==> config.mk <==
export PLATFORM = ihp-sg13g2
export DESIGN_NAME = load_store_unit_flat
export DESIGN_NICKNAME = d
export VERILOG_FILES = /design/src/rtl/lsu_pkg.sv /design/src/rtl/lsu_if.sv /design/src/rtl/lsu_align.sv /design/src/rtl/load_store_unit.sv /design/src/flat_wrapper.sv
export SDC_FILE = /design/constraint.sdc
export NUM_CORES = 1
export LEC_CHECK = 0
export BUFFER_PORTS_ARGS = -buffer_cell sg13g2_buf_2
export CAP_MARGIN = 20
export CELL_PAD_IN_SITES_DETAIL_PLACEMENT = 2
export CELL_PAD_IN_SITES_GLOBAL_PLACEMENT = 2
export CORE_ASPECT_RATIO = 0.8
export CORE_UTILIZATION = 29
export DETAILED_ROUTE_END_ITERATION = 12
export PLACE_DENSITY_LB_ADDON = 0.1
export SYNTH_ARGS = -nofsm -noshare
export SYNTH_HDL_FRONTEND = slang
export SYNTH_SLANG_ARGS = --single-unit
==> constraint.sdc <==
create_clock -name clk -period 2.44 [get_ports clk]
set_input_delay 0.244 -clock clk [delete_from_list [all_inputs] [get_ports clk]]
set_output_delay 0.244 -clock clk [all_outputs]
set_load 0.1 [all_outputs]
==> src/rtl/lsu_pkg.sv <==
// Shared encodings for the load/store unit: memory op codes, FSM states and
// big-endian byte-lane offsets within a 32-bit word.
package lsu_pkg;

  localparam logic [2:0] OP_LW  = 3'b000;
  localparam logic [2:0] OP_LH  = 3'b001;
  localparam logic [2:0] OP_LHU = 3'b010;
  localparam logic [2:0] OP_LB  = 3'b011;
  localparam logic [2:0] OP_LBU = 3'b100;
  localparam logic [2:0] OP_SW  = 3'b101;
  localparam logic [2:0] OP_SH  = 3'b110;
  localparam logic [2:0] OP_SB  = 3'b111;

  localparam logic [0:0] IDLE   = 1'b0;
  localparam logic [0:0] RMW_WR = 1'b1;

  // Offset 0 is the most significant byte (big-endian).
  localparam logic [1:0] OFF_B0 = 2'd0;
  localparam logic [1:0] OFF_B1 = 2'd1;
  localparam logic [1:0] OFF_B2 = 2'd2;
  localparam logic [1:0] OFF_B3 = 2'd3;

endpackage

==> src/rtl/lsu_if.sv <==
// Request/response and data-memory signals of the load/store unit.
interface lsu_if #(parameter int AW = 32);
  logic          req_valid;
  logic [2:0]    req_op;
  logic [AW-1:0] addr;
  logic [31:0]   wdata;
  logic          stall;
  logic [31:0]   rdata;
  logic          rdata_valid;
  logic          align_err;
  logic          range_err;
  logic [AW-1:0] err_addr;
  logic [AW-1:0] mem_addr;
  logic          mem_read;
  logic          mem_write;
  logic [31:0]   mem_wdata;
  logic [31:0]   mem_rdata;

  modport slave (
    input  req_valid, req_op, addr, wdata, mem_rdata,
    output stall, rdata, rdata_valid, align_err, range_err, err_addr,
           mem_addr, mem_read, mem_write, mem_wdata
  );

  modport master (
    output req_valid, req_op, addr, wdata, mem_rdata,
    input  stall, rdata, rdata_valid, align_err, range_err, err_addr,
           mem_addr, mem_read, mem_write, mem_wdata
  );
endinterface

==> src/rtl/lsu_align.sv <==
// Lane steering: load extract/extend and sub-word store merge.
module lsu_align
  import lsu_pkg::*;
(
  input  logic [31:0] old_word_i,
  input  logic [31:0] new_data_i,
  input  logic [1:0]  offset_i,
  input  logic [2:0]  op_i,
  output logic [31:0] load_data_o,
  output logic [31:0] merge_data_o
);

  function automatic logic [31:0] load_extract(input logic [31:0] w,
                                               input logic [1:0]  off,
                                               input logic [2:0]  op);
    logic [7:0]  b;
    logic [15:0] h;
    case (off)
      OFF_B0:  b = w[31:24];
      OFF_B1:  b = w[23:16];
      OFF_B2:  b = w[15:8];
      default: b = w[7:0];
    endcase
    h = off[1] ? w[15:0] : w[31:16];
    case (op)
      OP_LH:   load_extract = {{16{h[15]}}, h};
      OP_LHU:  load_extract = {16'h0000, h};
      OP_LB:   load_extract = {{24{b[7]}}, b};
      OP_LBU:  load_extract = {24'h000000, b};
      default: load_extract = w;
    endcase
  endfunction

  function automatic logic [31:0] store_merge(input logic [31:0] old,
                                              input logic [31:0] d,
                                              input logic [1:0]  off,
                                              input logic [2:0]  op);
    logic [31:0] m;
    m = old;
    case (op)
      OP_SH: begin
        if (off[1]) m[15:0] = d[15:0];
        else        m[31:16] = d[15:0];
      end
      OP_SB: begin
        case (off)
          OFF_B0:  m[31:24] = d[7:0];
          OFF_B1:  m[23:16] = d[7:0];
          OFF_B2:  m[15:8]  = d[7:0];
          default: m[7:0]   = d[7:0];
        endcase
      end
      default: m = d;
    endcase
    store_merge = m;
  endfunction

  assign load_data_o  = load_extract(old_word_i, offset_i, op_i);
  assign merge_data_o = store_merge(old_word_i, new_data_i, offset_i, op_i);

endmodule

==> src/rtl/load_store_unit.sv <==
// Load/store unit: word-index translation, error detection, and a two-cycle
// read-modify-write for byte/halfword stores against a word-wide memory.
module load_store_unit
  import lsu_pkg::*;
#(
  parameter int DEPTH = 52,
  parameter int AW    = 32
) (
  input logic  clk,
  input logic  reset,
  lsu_if.slave bus
);

  localparam logic [AW-1:0] DEPTH_W = AW'(DEPTH);

  logic [0:0]    state_q, state_d;
  logic [31:0]   merge_q, merge_d;
  logic [AW-1:0] idx_q, idx_d;
  logic [AW-1:0] err_addr_q, err_addr_d;
  logic          err_seen_q, err_seen_d;

  logic [AW-1:0] word_idx_s;
  logic          align_s, range_s, is_load_s, is_sw_s, is_sub_s;
  logic [31:0]   load_data_s, merge_data_s;

  assign word_idx_s = bus.addr >> 2;
  assign range_s    = (word_idx_s >= DEPTH_W);
  assign is_load_s  = (bus.req_op <= OP_LBU);
  assign is_sw_s    = (bus.req_op == OP_SW);
  assign is_sub_s   = (bus.req_op == OP_SH) || (bus.req_op == OP_SB);

  lsu_align u_align (
    .old_word_i   (bus.mem_rdata),
    .new_data_i   (bus.wdata),
    .offset_i     (bus.addr[1:0]),
    .op_i         (bus.req_op),
    .load_data_o  (load_data_s),
    .merge_data_o (merge_data_s)
  );

  always_comb begin
    case (bus.req_op)
      OP_LW, OP_SW:         align_s = (bus.addr[1:0] != 2'b00);
      OP_LH, OP_LHU, OP_SH: align_s = bus.addr[0];
      default:              align_s = 1'b0;
    endcase
  end

  always_comb begin
    bus.stall       = 1'b0;
    bus.rdata       = 32'h0000_0000;
    bus.rdata_valid = 1'b0;
    bus.align_err   = 1'b0;
    bus.range_err   = 1'b0;
    bus.err_addr    = reset ? '0 : err_addr_q;
    bus.mem_addr    = '0;
    bus.mem_read    = 1'b0;
    bus.mem_write   = 1'b0;
    bus.mem_wdata   = 32'h0000_0000;
    state_d         = state_q;
    merge_d         = merge_q;
    idx_d           = idx_q;
    err_addr_d      = err_addr_q;
    err_seen_d      = err_seen_q;
    if (reset) begin
      state_d = IDLE;
    end else if (state_q == RMW_WR) begin
      // Commit the merged word regardless of the new request inputs.
      bus.mem_write = 1'b1;
      bus.mem_addr  = idx_q;
      bus.mem_wdata = merge_q;
      state_d       = IDLE;
    end else if (bus.req_valid) begin
      bus.mem_addr  = word_idx_s;
      bus.align_err = align_s;
      bus.range_err = range_s;
      if (align_s || range_s) begin
        if (!err_seen_q) begin
          err_addr_d = bus.addr;
          err_seen_d = 1'b1;
        end else begin
          err_addr_d = err_addr_q;
        end
      end else if (is_load_s) begin
        bus.mem_read    = 1'b1;
        bus.rdata       = load_data_s;
        bus.rdata_valid = 1'b1;
      end else if (is_sw_s) begin
        bus.mem_write = 1'b1;
        bus.mem_wdata = bus.wdata;
      end else if (is_sub_s) begin
        bus.mem_read = 1'b1;
        bus.stall    = 1'b1;
        merge_d      = merge_data_s;
        idx_d        = word_idx_s;
        state_d      = RMW_WR;
      end else begin
        state_d = IDLE;
      end
    end else begin
      state_d = IDLE;
    end
  end

  // State, merge buffer, latched index and sticky error address.
  always_ff @(posedge clk or posedge reset) begin
    if (reset) begin
      state_q    <= IDLE;
      merge_q    <= 32'h0000_0000;
      idx_q      <= '0;
      err_addr_q <= '0;
      err_seen_q <= 1'b0;
    end else begin
      state_q    <= state_d;
      merge_q    <= merge_d;
      idx_q      <= idx_d;
      err_addr_q <= err_addr_d;
      err_seen_q <= err_seen_d;
    end
  end

endmodule
==> src/flat_wrapper.sv <==
// flat-port wrapper written by rule: the top's interface ports become plain ports
module load_store_unit_flat import lsu_pkg::*;
#(
  parameter int DEPTH = 52,
  parameter int AW    = 32
)
  (clk, reset, bus_req_valid, bus_req_op, bus_addr, bus_wdata, bus_mem_rdata, bus_stall, bus_rdata, bus_rdata_valid, bus_align_err, bus_range_err, bus_err_addr, bus_mem_addr, bus_mem_read, bus_mem_write, bus_mem_wdata);
  lsu_if #(.AW(AW)) bus_i ();
  input logic clk;
  input logic reset;
  input wire logic [$bits(bus_i.req_valid)-1:0] bus_req_valid;
  input wire logic [$bits(bus_i.req_op)-1:0] bus_req_op;
  input wire logic [$bits(bus_i.addr)-1:0] bus_addr;
  input wire logic [$bits(bus_i.wdata)-1:0] bus_wdata;
  input wire logic [$bits(bus_i.mem_rdata)-1:0] bus_mem_rdata;
  output wire logic [$bits(bus_i.stall)-1:0] bus_stall;
  output wire logic [$bits(bus_i.rdata)-1:0] bus_rdata;
  output wire logic [$bits(bus_i.rdata_valid)-1:0] bus_rdata_valid;
  output wire logic [$bits(bus_i.align_err)-1:0] bus_align_err;
  output wire logic [$bits(bus_i.range_err)-1:0] bus_range_err;
  output wire logic [$bits(bus_i.err_addr)-1:0] bus_err_addr;
  output wire logic [$bits(bus_i.mem_addr)-1:0] bus_mem_addr;
  output wire logic [$bits(bus_i.mem_read)-1:0] bus_mem_read;
  output wire logic [$bits(bus_i.mem_write)-1:0] bus_mem_write;
  output wire logic [$bits(bus_i.mem_wdata)-1:0] bus_mem_wdata;
  assign bus_i.req_valid = bus_req_valid;
  assign bus_i.req_op = bus_req_op;
  assign bus_i.addr = bus_addr;
  assign bus_i.wdata = bus_wdata;
  assign bus_i.mem_rdata = bus_mem_rdata;
  assign bus_stall = bus_i.stall;
  assign bus_rdata = bus_i.rdata;
  assign bus_rdata_valid = bus_i.rdata_valid;
  assign bus_align_err = bus_i.align_err;
  assign bus_range_err = bus_i.range_err;
  assign bus_err_addr = bus_i.err_addr;
  assign bus_mem_addr = bus_i.mem_addr;
  assign bus_mem_read = bus_i.mem_read;
  assign bus_mem_write = bus_i.mem_write;
  assign bus_mem_wdata = bus_i.mem_wdata;
  load_store_unit #(.DEPTH(DEPTH), .AW(AW)) u_core (.clk(clk), .reset(reset), .bus(bus_i));
endmodule
Word-level counts from Yosys, hierarchy flattened --
Cells that the tools add are included. Widths: inputs -> output; s select.
Word-level totals: output and inout port bits 134, register bits after elaboration 96, word-level logic and storage cells 88
Operators by class: equality and inequality tests 9, $lt $le $gt $ge 2, reductions and logical operators 11, bitwise operators 6, mux-type cells 55
Operators by type and width (count):
- $mux 32 | 14
- $pmux 32 s4 | 1
- $pmux 32 s2 | 1
- $mux 16 | 3
- $mux 8 | 4
- $ge 30x6->1 const B | 1
- $mux 30 | 1
- $mux 1 | 29
- $pmux 8 s3 | 1
- $eq 3x3->1 const B | 4
- $reduce_and 7->1 | 1
- $eq 3x2->1 const B | 2
- $not 1->1 | 6
- $reduce_or 3->1 | 2
- $reduce_and 5->1 | 1
- $reduce_and 4->1 | 1
- $eq 3x1->1 const B | 1
- $le 3x3->1 const B | 1
- $logic_not 3->1 | 1
- $eq 2x1->1 const B | 1
- $eq 2x2->1 const B | 1
- $logic_not 2->1 | 1
- $logic_or 1x1->1 | 2
- $pmux 1 s2 | 1
- other kinds (2) | 2

Logic depth before layout (Yosys ltp) --
Gate-level depths: netlist (run 1).
word-level depth 9, mapped depth 9

Hierarchy --
From an unflattened synthesis (run 1), not the netlist that was laid out.
Unflattened totals: cell total of the unflattened synthesis 823, area total of the unflattened synthesis 12211.2 um2
Modules (own cells, without submodules):
- load_store_unit | times used 1, area an instance 9111.3 um2, sequential area each 4702.9 um2, cells each 521
- lsu_align | times used 1, area an instance 3099.9 um2, sequential area each 0.0 um2, cells each 302

Worst setup path before layout (run 1) --
Ideal clock, no wire load.
kind input-to-reg, start input port bus_addr[11], end register u_core.state_q, path slack 0.259 ns, path buffers 0, cell stages on the path 5, arrival time 1.783 ns, path through nor4_2 -> nand4_1 -> nor3_2 -> nand2_1 -> nor3_1
On the way: cells in the longest elaborated chain, start to end 6
RTL lines:
- from (decl) | line flat_wrapper.sv:13 | input wire logic [$bits(bus_i.addr)-1:0] bus_addr;
- $ge 30x6->1 | line load_store_unit.sv:27 | assign range_s = (word_idx_s >= DEPTH_W);
- $logic_or 1x1->1 | line load_store_unit.sv:77 | if (align_s || range_s) begin
- $mux 1 (4 in series)
- via bus_stall | line flat_wrapper.sv:16 | output wire logic [$bits(bus_i.stall)-1:0] bus_stall;
- to (signal assigned) | line load_store_unit.sv:114 | state_q <= state_d;
- to (decl) | line load_store_unit.sv:16 | logic [0:0] state_q, state_d;
The timed path passes the listed nets, and every way through them passes these cells. A chain may end at the register's enable or synchronous reset.

Final worst setup path (run 1) --
start input port bus_addr[19], end output port bus_mem_wdata[19]
On the way: cells in the longest elaborated chain, start to end 6
RTL lines:
- $ge 30x6->1 | line load_store_unit.sv:27
- $logic_or 1x1->1 | line load_store_unit.sv:77
- $mux 32 | line load_store_unit.sv:77
- $mux 32 | line load_store_unit.sv:73 | end else if (bus.req_valid) begin
- $mux 32 | line load_store_unit.sv:67 | end else if (state_q == RMW_WR) begin
- $mux 32 | line load_store_unit.sv:65 | if (reset) begin
- to (decl) | line flat_wrapper.sv:25 | output wire logic [$bits(bus_i.mem_wdata)-1:0] bus_mem_wdata;
Every way passes these cells.

==> results of run 1 <==
[where the power goes]
part	total (uW)	switching, uW	internal (uW)
combinational	674	464	210
clock	1460	474	981
sequential	2260	26.8	2230
total	4390	965	3430
[per-stage QoR]
stage	cell area (um2)	util (%)	total power, uW	hold WS [ns]
after floorplan	10700	-	2740	0.256
after global placement	13400	36.6	2940	0.268
after detailed placement	13400	36.6	2960	0.271
after CTS	14100	38.7	4430	0.123
after global routing	14100	38.7	4520	0.126
final	14100	38.7	4390	0.156
[worst paths after layout]
check,start,endpoint,cells past startpoint
setup / recovery,bus_addr[19],bus_mem_wdata[19],11
hold / removal,bus_addr[29],u_core.err_addr_q[29],2
setup reg to reg,u_core.state_q,u_core.merge_q[12],5
hold reg to reg,u_core.idx_q[29],u_core.idx_q[29],1
max in group asynchronous,reset,u_core.merge_q[21],6
min in group asynchronous,reset,u_core.merge_q[26],5
[worst register-to-register path, stage delays in order, from the launching register on]
cell      delay [ns]
dfrbpq_1        0.18
nand2b_1        0.18
nor4_1          0.23
buf_2           0.21
buf_1           0.25
mux2_1          0.22
[state kept, by name (all words and copies together), names as in the netlist]
name               cells
u_core.state_q         1
u_core.merge_q        32
u_core.idx_q          30
u_core.err_seen_q      1
u_core.err_addr_q     32
[cells in the final DEF, fill, tap and decap left out]
cell      instances
nor2_1           13
nand3_1          20
nand4_1           3
nor2_2            1
nor3_1            7
mux2_1           86
xnor2_1           2
a22oi_1          48
buf_16           24
dfrbpq_1         96
and3_1            1
buf_4             4
inv_1            46
a221oi_1          9
nor4_1            3
a21oi_2           1
nand2b_1          9
nor3_2            3
buf_2           226
and2_1           34
nand2_1          72
nor4_2            5
a21o_1           33
or2_1             2
or3_1             2
nor2b_1          66
a21oi_1          34
tielo             2
buf_8             5
buf_1            82
o21ai_1          13
[final cells by class]
class / count / area share, %
repair buffers: 324 / 22.4
inverters: 46 / 1.77
tie cells: 2 / 0.103
multi-input cells: 467 / 37.1
clock buffers: 17 / 5.31
flip-flops and latches: 96 / 33.3
[routing by layer]
metal	track usage [%]	share of wire [%]	wire, um
Metal5	0	0.080	28
Metal4	0	0.49	171
Metal3	15.7	49	17300
Metal2	20.1	50	17700
[kinds of logic (layout without fill, tap and decap cells)]
kind of cell	Yosys count	after routing	share of synthesized area, %
and+or+nand+nor	241	241	19.9
AOI/OAI and AO/OA	138	138	14.1
buffers and inverters	99	387	7.33
DFF	96	96	43.8
muxes	86	86	14.5
xor gates and xnor gates	2	2	0.270
other	1	2	0.0676
==> impl_metrics.py, run 1 <==
metrics = {
    "power": {
        "p_leak_uw": 1.46,
        "worst_ir_drop_vdd_v": 0.00641,
        "powerDensity_nw_per_um2": 311,
    },
    "final_layout": {
        "fill_cells": 2501,
        "nets": 1056,
        "instances_no_fill": 952,
        "seq_area_um2": 4700,
        "n_antenna_cell": 0,
        "synthToLayoutAreaGrowth_pct": 31.5,
        "multi_input_area_um2": 5240,
        "layout-drive-gt1-share_pct": 28.3,
    },
    "yosys": {
        "synth.largest_area_cell": "dfrbpq_1",
        "synth_top_area_share_pct": 43.8,
        "synthTopCellsByCount": "dfrbpq_1, mux2_1, nand2_1",
        "synth_ff_type": "dfrbpq_1",
        "yosys_register_bits": 96,
        "syn-cell-area_um2": 10700,
        "synthTopCellsByArea": "dfrbpq_1, mux2_1, nor2b_1",
        "synthesis.instances": 663,
        "avgSynthCellArea_um2": 16.2,
        "yosys_warnings": 1,
        "ys_seq_area_share_pct": 43.8,
        "synthDistinctLibCells": 30,
        "yosysMostFrequentCell": "dfrbpq_1",
    },
    "clock_network": {
        "cts_resized": 0,
        "cts_max_level": 4,
        "max-clock-path-buffers": 2,
        "clk_latency_ns": 0.30,
        "cts_tree": "built",
        "holdBufCountCts": 0,
        "clk_pin_slew_ns": 0.03,
        "cts_buffers": 17,
        "cts_sinks": 96,
        "cts_root_buf": "buf_8",
        "cts_setup_buffers": 0,
    },
    "floorplan": {
        "die_h_um": 207,
        "rows": 45,
        "tap_cells": 0,
        "start_util_pct": 29.4,
        "coreArea_um2": 36500,
        "ios": 236,
        "dieArea_um2": 51800,
        "die_w_um": 250,
    },
    "critical_path": {
        "crit_arrival_ns": 1.99,
        "cp_data_required_time_ns": 2.20,
        "crit_fanout": 8,
        "path_class": "input pin to output port",
        "path_delay_family": "simple AND/OR/NAND/NOR gates",
        "crit_path_top_delay_cell": "nand4_1",
        "crit_path_end_kind": "output port",
        "crit_path_start_kind": "input pin",
        "path_cells": "buf_2, nor4_2, nand4_1, or3_1, nor4_2, buf_8, buf_2, buf_1, buf_1, a21o_1, buf_2",
        "crit_buf_inv": 6,
        "crit_top_cell": "buf_2",
        "r2r_setup_slack_ns": 1.06,
        "max_stage_delay_ns": 0.29,
    },
    "placed_design": {
        "io_buffers": 233,
        "place_inst": 935,
        "dp_slack_ns": 0.148,
        "place.gp.congestion": 0.587,
        "dpl.hpwl_mm": 30.0,
    },
    "worst_hold_path": {
        "hold_class": "input pin to register",
    },
    "detailed_routing": {
        "wire_per_inst_um": 37.0,
        "viasPerCell": 6.00,
        "detail-route-antenna-nets": 0,
        "drtPass1Iterations": 4,
        "drc": 0,
        "vias": 5710,
        "wirelength_mm": 35.2,
        "drtIter0Drc": 229,
    },
    "timing": {
        "finalCritPeriodShare_pct": 91.4,
        "tightest_slew_ns": 0.468,
        "fin_crit_ns": 2.23,
        "rsz0062_at_grt": "no",
        "relSlewSlack_pct": 81.3,
        "final.setup_skew_ns": 0.00680,
        "hold_viol_final": 0,
        "fmax_ghz": 0.449,
        "drv_fanout": 1,
        "tns_ns": 0,
        "setup_viol": 0,
        "layout_setup_ws_ns": 0.211,
        "drv_slew": 0,
    },
    "outcome": {
        "violations": "max-fanout violations",
        "status": "finished, violations left",
    },
    "global_route": {
        "grt_first_pass_wirelength_mm": 51.1,
        "antenna_found_initial": 0,
        "grt_max_degree": 17,
        "globalRouteOverflowTotal": 0,
        "grt_usage_pct": 8.87,
        "grt_pass1_vias": 6491,
    },
    "job": {
        "cap_violations": 0,
    },
}
No activity file was read; power rests on OpenSTA's default activity.
==> run 2: changes to the inputs <==
--- a/config.mk
+++ b/config.mk
@@ -10,7 +10,8 @@
 export CELL_PAD_IN_SITES_DETAIL_PLACEMENT = 2
 export CELL_PAD_IN_SITES_GLOBAL_PLACEMENT = 2
 export CORE_ASPECT_RATIO = 0.8
-export CORE_UTILIZATION = 29
+export CORE_UTILIZATION = 30
+export CTS_BUF_LIST = sg13g2_buf_8
 export DETAILED_ROUTE_END_ITERATION = 12
 export PLACE_DENSITY_LB_ADDON = 0.1
 export SYNTH_ARGS = -nofsm -noshare
==> impl_metrics.py, run 2 (synthesis gave the netlist of run 1 again) <==
metrics = {
    "outcome": {
        "status": "finished, violations left",
        "violations": "max-fanout violations",
    },
    "final_layout": {
        "reg_top3": "u_core.err_addr_q: 32 flops, u_core.merge_q: 32 flops, u_core.idx_q: 30 flops",
        "mostFrequentLayoutCell": "buf_2",
        "synthToLayoutAreaGrowth_pct": 31.1,
        "layout_common_cells": "buf_2, dfrbpq_1, mux2_1, buf_1, nand2_1",
        "layout-drive-gt1-share_pct": 28.5,
        "utilization_pct": 40.1,
        "nets": 1053,
        "fill_cells": 2375,
        "n_antenna_cell": 0,
    },
    "critical_path": {
        "crit_path_end_kind": "output port",
        "crit_arrival_ns": 1.86,
        "r2r_end": "u_core.merge_q[17]",
        "reg2reg_from": "u_core.state_q",
        "reg2regPathDepth": 5,
        "max_stage_delay_ns": 0.30,
        "cp_data_required_time_ns": 2.20,
        "path_cells": "buf_2, buf_1, and2_1, nor3_1, nor3_2, nor2b_1, buf_2, a21oi_1, buf_2",
        "crit_path_top_delay_cell": "nor2b_1",
        "crit_end": "bus_rdata[29]",
        "crit_buf_inv": 4,
        "crit_path_start_kind": "input pin",
        "crit_top_cell": "buf_2",
        "crit_fanout": 8,
        "r2r_setup_slack_ns": 1.08,
        "crit_start": "bus_addr[1]",
        "cp.depth": 9,
        "path_delay_family": "simple AND/OR/NAND/NOR gates",
        "path_class": "input pin to output port",
    },
    "clock_network": {
        "cts_root_buf": "buf_8",
        "cts_buffers": 17,
        "cts_setup_buffers": 0,
        "cts_max_level": 4,
        "cts_tree": "built",
        "cts_resized": 0,
        "holdBufCountCts": 0,
        "cts_sinks": 96,
        "clk_latency_ns": 0.23,
        "max-clock-path-buffers": 2,
        "clk_pin_slew_ns": 0.03,
    },
    "timing": {
        "final.setup_skew_ns": 0.00334,
        "tns_ns": 0,
        "relSlewSlack_pct": 82.6,
        "fmax_ghz": 0.476,
        "drv_slew": 0,
        "drv_fanout": 1,
        "setup_viol": 0,
        "finalCritPeriodShare_pct": 86.1,
        "hold_viol_final": 0,
        "tightest_slew_ns": 0.437,
        "fin_crit_ns": 2.10,
        "rsz0062_at_grt": "no",
    },
    "detailed_routing": {
        "drc": 0,
        "detail-route-antenna-nets": 0,
        "wl_metal4_um": 399,
        "vias": 5836,
        "drtIter0Drc": 242,
        "drtPass1Iterations": 4,
        "wl_metal2_mm": 18.9,
        "wirelength_mm": 36.1,
        "wire_per_inst_um": 38.1,
        "viasPerCell": 6.15,
        "route.metal3.wl_mm": 16.7,
    },
    "floorplan": {
        "start_util_pct": 30.6,
        "ios": 236,
        "tap_cells": 0,
        "coreArea_um2": 35100,
        "die_h_um": 204,
        "die_w_um": 247,
        "dieArea_um2": 50400,
        "rows": 44,
    },
    "power": {
        "powerDensity_nw_per_um2": 273,
        "worst_ir_drop_vdd_v": 0.00352,
        "p_leak_uw": 1.38,
    },
    "global_route": {
        "grt_pass1_vias": 6631,
        "globalRouteOverflowTotal": 0,
        "grt_max_degree": 17,
        "grt_first_pass_wirelength_mm": 53.1,
        "antenna_found_initial": 0,
        "grt_usage_pct": 9.40,
    },
    "placed_design": {
        "dpl.hpwl_mm": 30.5,
        "io_buffers": 233,
        "place.gp.congestion": 0.538,
    },
    "worst_hold_path": {
        "hold_class": "input pin to register",
    },
    "job": {
        "cap_violations": 0,
    },
}
run 2: report_power, final:
group          switching [uW]  total [uW]  internal [uW]
registers                27.8        2260           2230
clock network             403         912            508
logic                     466         677            211
total                     896        3850           2950
run 2: worst min path at each step:
stage / from / endpoint / slack, ns / cells after the start
after floorplan: u_core.idx_q[26] / u_core.idx_q[26] / 0.26 / 1
after global placement: u_core.idx_q[29] / u_core.idx_q[29] / 0.27 / 1
after detailed placement: u_core.idx_q[28] / u_core.idx_q[28] / 0.27 / 1
after CTS: bus_addr[13] / u_core.err_addr_q[13] / 0.20 / 2
after global routing: bus_addr[13] / u_core.err_addr_q[13] / 0.18 / 2
final: bus_addr[29] / u_core.err_addr_q[29] / 0.22 / 2
run 2: layout make-up:
class                   instances  area (um2)  share of cell area (%)
inverters                      46         250                    1.78
flip-flops and latches         96        4700                    33.4
clock buffers                  17         401                    2.85
multi-input cells             467        5240                    37.2
tie cells                       2        14.5                   0.103
repair buffers                321        3470                    24.7
run 2: stage by stage:
step	total power, uW	worst slack (ns)	instance area [um2]	hold WS (ns)	std cells
global route	3980	0.117	14100	0.184	949
CTS	3870	0.215	14100	0.197	949
global placement	2950	0.220	13700	0.267	932
floorplan	2740	0.0707	10700	0.256	664
detailed placement	2960	0.227	13700	0.269	932
finish	3850	0.338	14100	0.220	949
run 2: layer usage:
| metal | track usage [%] | vias to the layer above | part of all wire (%) |
|---|---|---|---|
| Metal5 | 0 | - | 0.11 |
| Metal4 | 0.0436 | 5 | 1.1 |
| Metal3 | 15.8 | 65 | 46 |
| Metal2 | 22.4 | 2850 | 52 |
| Metal1 | - | 2916 | - |
==> run 3: changes to the inputs <==
--- a/config.mk
+++ b/config.mk
@@ -5,15 +5,17 @@
 export SDC_FILE = /design/constraint.sdc
 export NUM_CORES = 1
 export LEC_CHECK = 0
+export ABC_AREA = 1
 export BUFFER_PORTS_ARGS = -buffer_cell sg13g2_buf_2
 export CAP_MARGIN = 20
 export CELL_PAD_IN_SITES_DETAIL_PLACEMENT = 2
 export CELL_PAD_IN_SITES_GLOBAL_PLACEMENT = 2
 export CORE_ASPECT_RATIO = 0.8
-export CORE_UTILIZATION = 30
+export CORE_UTILIZATION = 28
 export CTS_BUF_LIST = sg13g2_buf_8
 export DETAILED_ROUTE_END_ITERATION = 12
 export PLACE_DENSITY_LB_ADDON = 0.1
 export SYNTH_ARGS = -nofsm -noshare
 export SYNTH_HDL_FRONTEND = slang
+export SYNTH_HIERARCHICAL = 1
 export SYNTH_SLANG_ARGS = --single-unit
==> impl_metrics.py, run 3 <==
metrics = {
    "yosys": {
        "yosys_register_bits": 96,
        "synth_ff_type": "dfrbpq_1",
        "synth_top_area_share_pct": 38.6,
        "yosys_warnings": 5,
        "synthDistinctLibCells": 29,
        "synthTopCellsByCount": "nand2_1, dfrbpq_1, nand3_1",
        "yosysMostFrequentCell": "nand2_1",
        "avgSynthCellArea_um2": 12.4,
        "ys_seq_area_share_pct": 38.6,
        "synth.largest_area_cell": "dfrbpq_1",
        "synthTopCellsByArea": "dfrbpq_1, nand2_1, nand3_1",
        "syn-cell-area_um2": 12200,
        "synthesis.instances": 984,
    },
    "final_layout": {
        "nets": 1388,
        "layout-drive-gt1-share_pct": 21.7,
        "multi_input_area_um2": 6480,
        "seq_area_um2": 4700,
        "reg_top3": "u_core/err_addr_q: 32 flops, u_core/merge_q: 32 flops, u_core/idx_q: 30 flops",
        "fill_cells": 2898,
        "utilization_pct": 41.6,
        "synthToLayoutAreaGrowth_pct": 44.2,
        "n_antenna_cell": 0,
        "layout_common_cells": "nand2_1, buf_2, buf_1, dfrbpq_1, buf_16",
        "instances_no_fill": 1284,
        "mostFrequentLayoutCell": "nand2_1",
    },
    "power": {
        "internal-power_uw": 2930,
        "netSwitchingFraction_pct": 24.6,
        "powerDensity_nw_per_um2": 221,
        "p_sw_uw": 957,
        "p_leak_uw": 1.67,
        "worst_ir_drop_vdd_v": 0.00502,
        "p_comb_share_pct": 19.7,
        "seq_power_share_pct": 56.7,
        "clock_power_share_pct": 23.6,
    },
    "timing": {
        "hold_viol_final": 0,
        "hold-worst-slack_ns": 0.195,
        "tightest_slew_ns": 0.483,
        "final.setup_skew_ns": 0.00479,
        "finalCritPeriodShare_pct": 85.7,
        "fmax_ghz": 0.478,
        "drv_slew": 0,
        "rsz0062_at_grt": "no",
        "relSlewSlack_pct": 80.7,
        "layout_setup_ws_ns": 0.348,
        "drv_fanout": 1,
        "fin_crit_ns": 2.09,
        "setup_viol": 0,
        "tns_ns": 0,
    },
    "floorplan": {
        "dieArea_um2": 59400,
        "die_h_um": 222,
        "die_w_um": 268,
        "rows": 48,
        "ios": 236,
        "start_util_pct": 28.8,
        "tap_cells": 0,
        "coreArea_um2": 42200,
    },
    "clock_network": {
        "clk_latency_ns": 0.23,
        "clk_pin_slew_ns": 0.03,
        "cts_sinks": 96,
        "holdBufCountCts": 0,
        "cts_tree": "built",
        "cts_setup_buffers": 0,
        "cts_root_buf": "buf_8",
        "cts_resized": 0,
        "cts_buffers": 17,
        "max-clock-path-buffers": 2,
        "cts_max_level": 4,
    },
    "global_route": {
        "grt_first_pass_wirelength_mm": 64.6,
        "antenna_found_initial": 0,
        "grt_usage_pct": 9.65,
        "globalRouteOverflowTotal": 0,
        "grt_pass1_vias": 8295,
        "grt_max_degree": 17,
    },
    "detailed_routing": {
        "drtPass1Iterations": 5,
        "vias": 7265,
        "wirelength_mm": 43.7,
        "drc": 0,
        "viasPerCell": 5.66,
        "wire_per_inst_um": 34.0,
        "drtIter0Drc": 256,
        "detail-route-antenna-nets": 0,
    },
    "outcome": {
        "violations": "max-fanout violations",
        "status": "finished, violations left",
    },
    "critical_path": {
        "crit_path_end_kind": "output port",
        "crit_arrival_ns": 1.85,
        "path_class": "input pin to output port",
        "crit_fanout": 8,
        "crit_path_start_kind": "input pin",
        "cp_data_required_time_ns": 2.20,
    },
    "job": {
        "cap_violations": 0,
    },
    "placed_design": {
        "dpl.hpwl_mm": 37.4,
        "io_buffers": 233,
        "place.gp.congestion": 0.534,
        "place_inst": 1267,
        "dp_slack_ns": 0.394,
    },
    "worst_hold_path": {
        "hold_class": "input pin to register",
    },
}
## run 3: cell count changes after synthesis, moves of 28 or more
| cell | before | now |
|---|---|---|
| nand3_1 | 20 | 62 |
| a21oi_1 | 34 | 4 |
| mux2_1 | 86 | 13 |
| nor2_1 | 13 | 53 |
| nand2b_1 | 9 | 37 |
| a21o_1 | 33 | 1 |
| nand4_1 | 3 | 33 |
| nand2_1 | 72 | 383 |
## run 3: cell families after synthesis
| group | share of synthesized area [%] |
|---|---|
| xor+xnor | 0.238 |
| simple gates | 43.8 |
| other cells | 0.0596 |
| mux | 1.94 |
| flops | 38.6 |
| buf+inv | 8.08 |
| compound gates | 7.27 |
## run 3: path summary, 6_finish.rpt
check / start / end / slack (ns) / cells past startpoint
max reg2reg: u_core/state_q / u_core/err_addr_q[15] / 0.72 / 8
max in group asynchronous: reset / u_core/idx_q[25] / 1.00 / 7
min: bus_addr[7] / u_core/idx_q[5] / 0.20 / 3
min reg2reg: u_core/idx_q[26] / u_core/idx_q[26] / 0.28 / 2
max: bus_addr[1] / bus_rdata[17] / 0.35 / 9
min in group asynchronous: reset / u_core/err_addr_q[1] / 0.45 / 3
## run 3: critical path, stage by stage
cell	delay (ns)
buf_2	0.09
buf_1	0.17
o21ai_1	0.24
nand2b_1	0.14
nand3b_1	0.40
buf_2	0.24
nand3_1	0.06
and2_1	0.15
buf_16	0.11
## run 3: area by class of cell
cell class,count,share of cell area (%)
Inverter,50,1.59
Sequential cell,96,26.8
Timing Repair Buffer,353,32.4
Clock buffer,17,2.28
Multi-Input combinational cell,766,36.9
Tie cell,2,0.0826
## run 3: power by group through the flow
stage	logic [uW]	clock network, uW	registers, uW
finish	766	917	2210
global route	822	990	2210
CTS	771	939	2210
detailed placement	769	0	2220
global placement	760	0	2220
floorplan	488	0	2210
## run 3: stage by stage
stage / total power, uW / cell area (um2)
2_1_floorplan: 2700 / 12200
3_3_place_gp: 2990 / 17200
3_5_place_dp: 2990 / 17200
4_1_cts: 3920 / 17600
5_1_grt: 4020 / 17600
6_report: 3890 / 17600
## run 3: routing by layer
layer / routed length [um] / global-route usage [%]
Metal2: 21900 / 21.9
Metal3: 21500 / 17.2
Metal4: 273 / 0
Metal5: 0 / 0
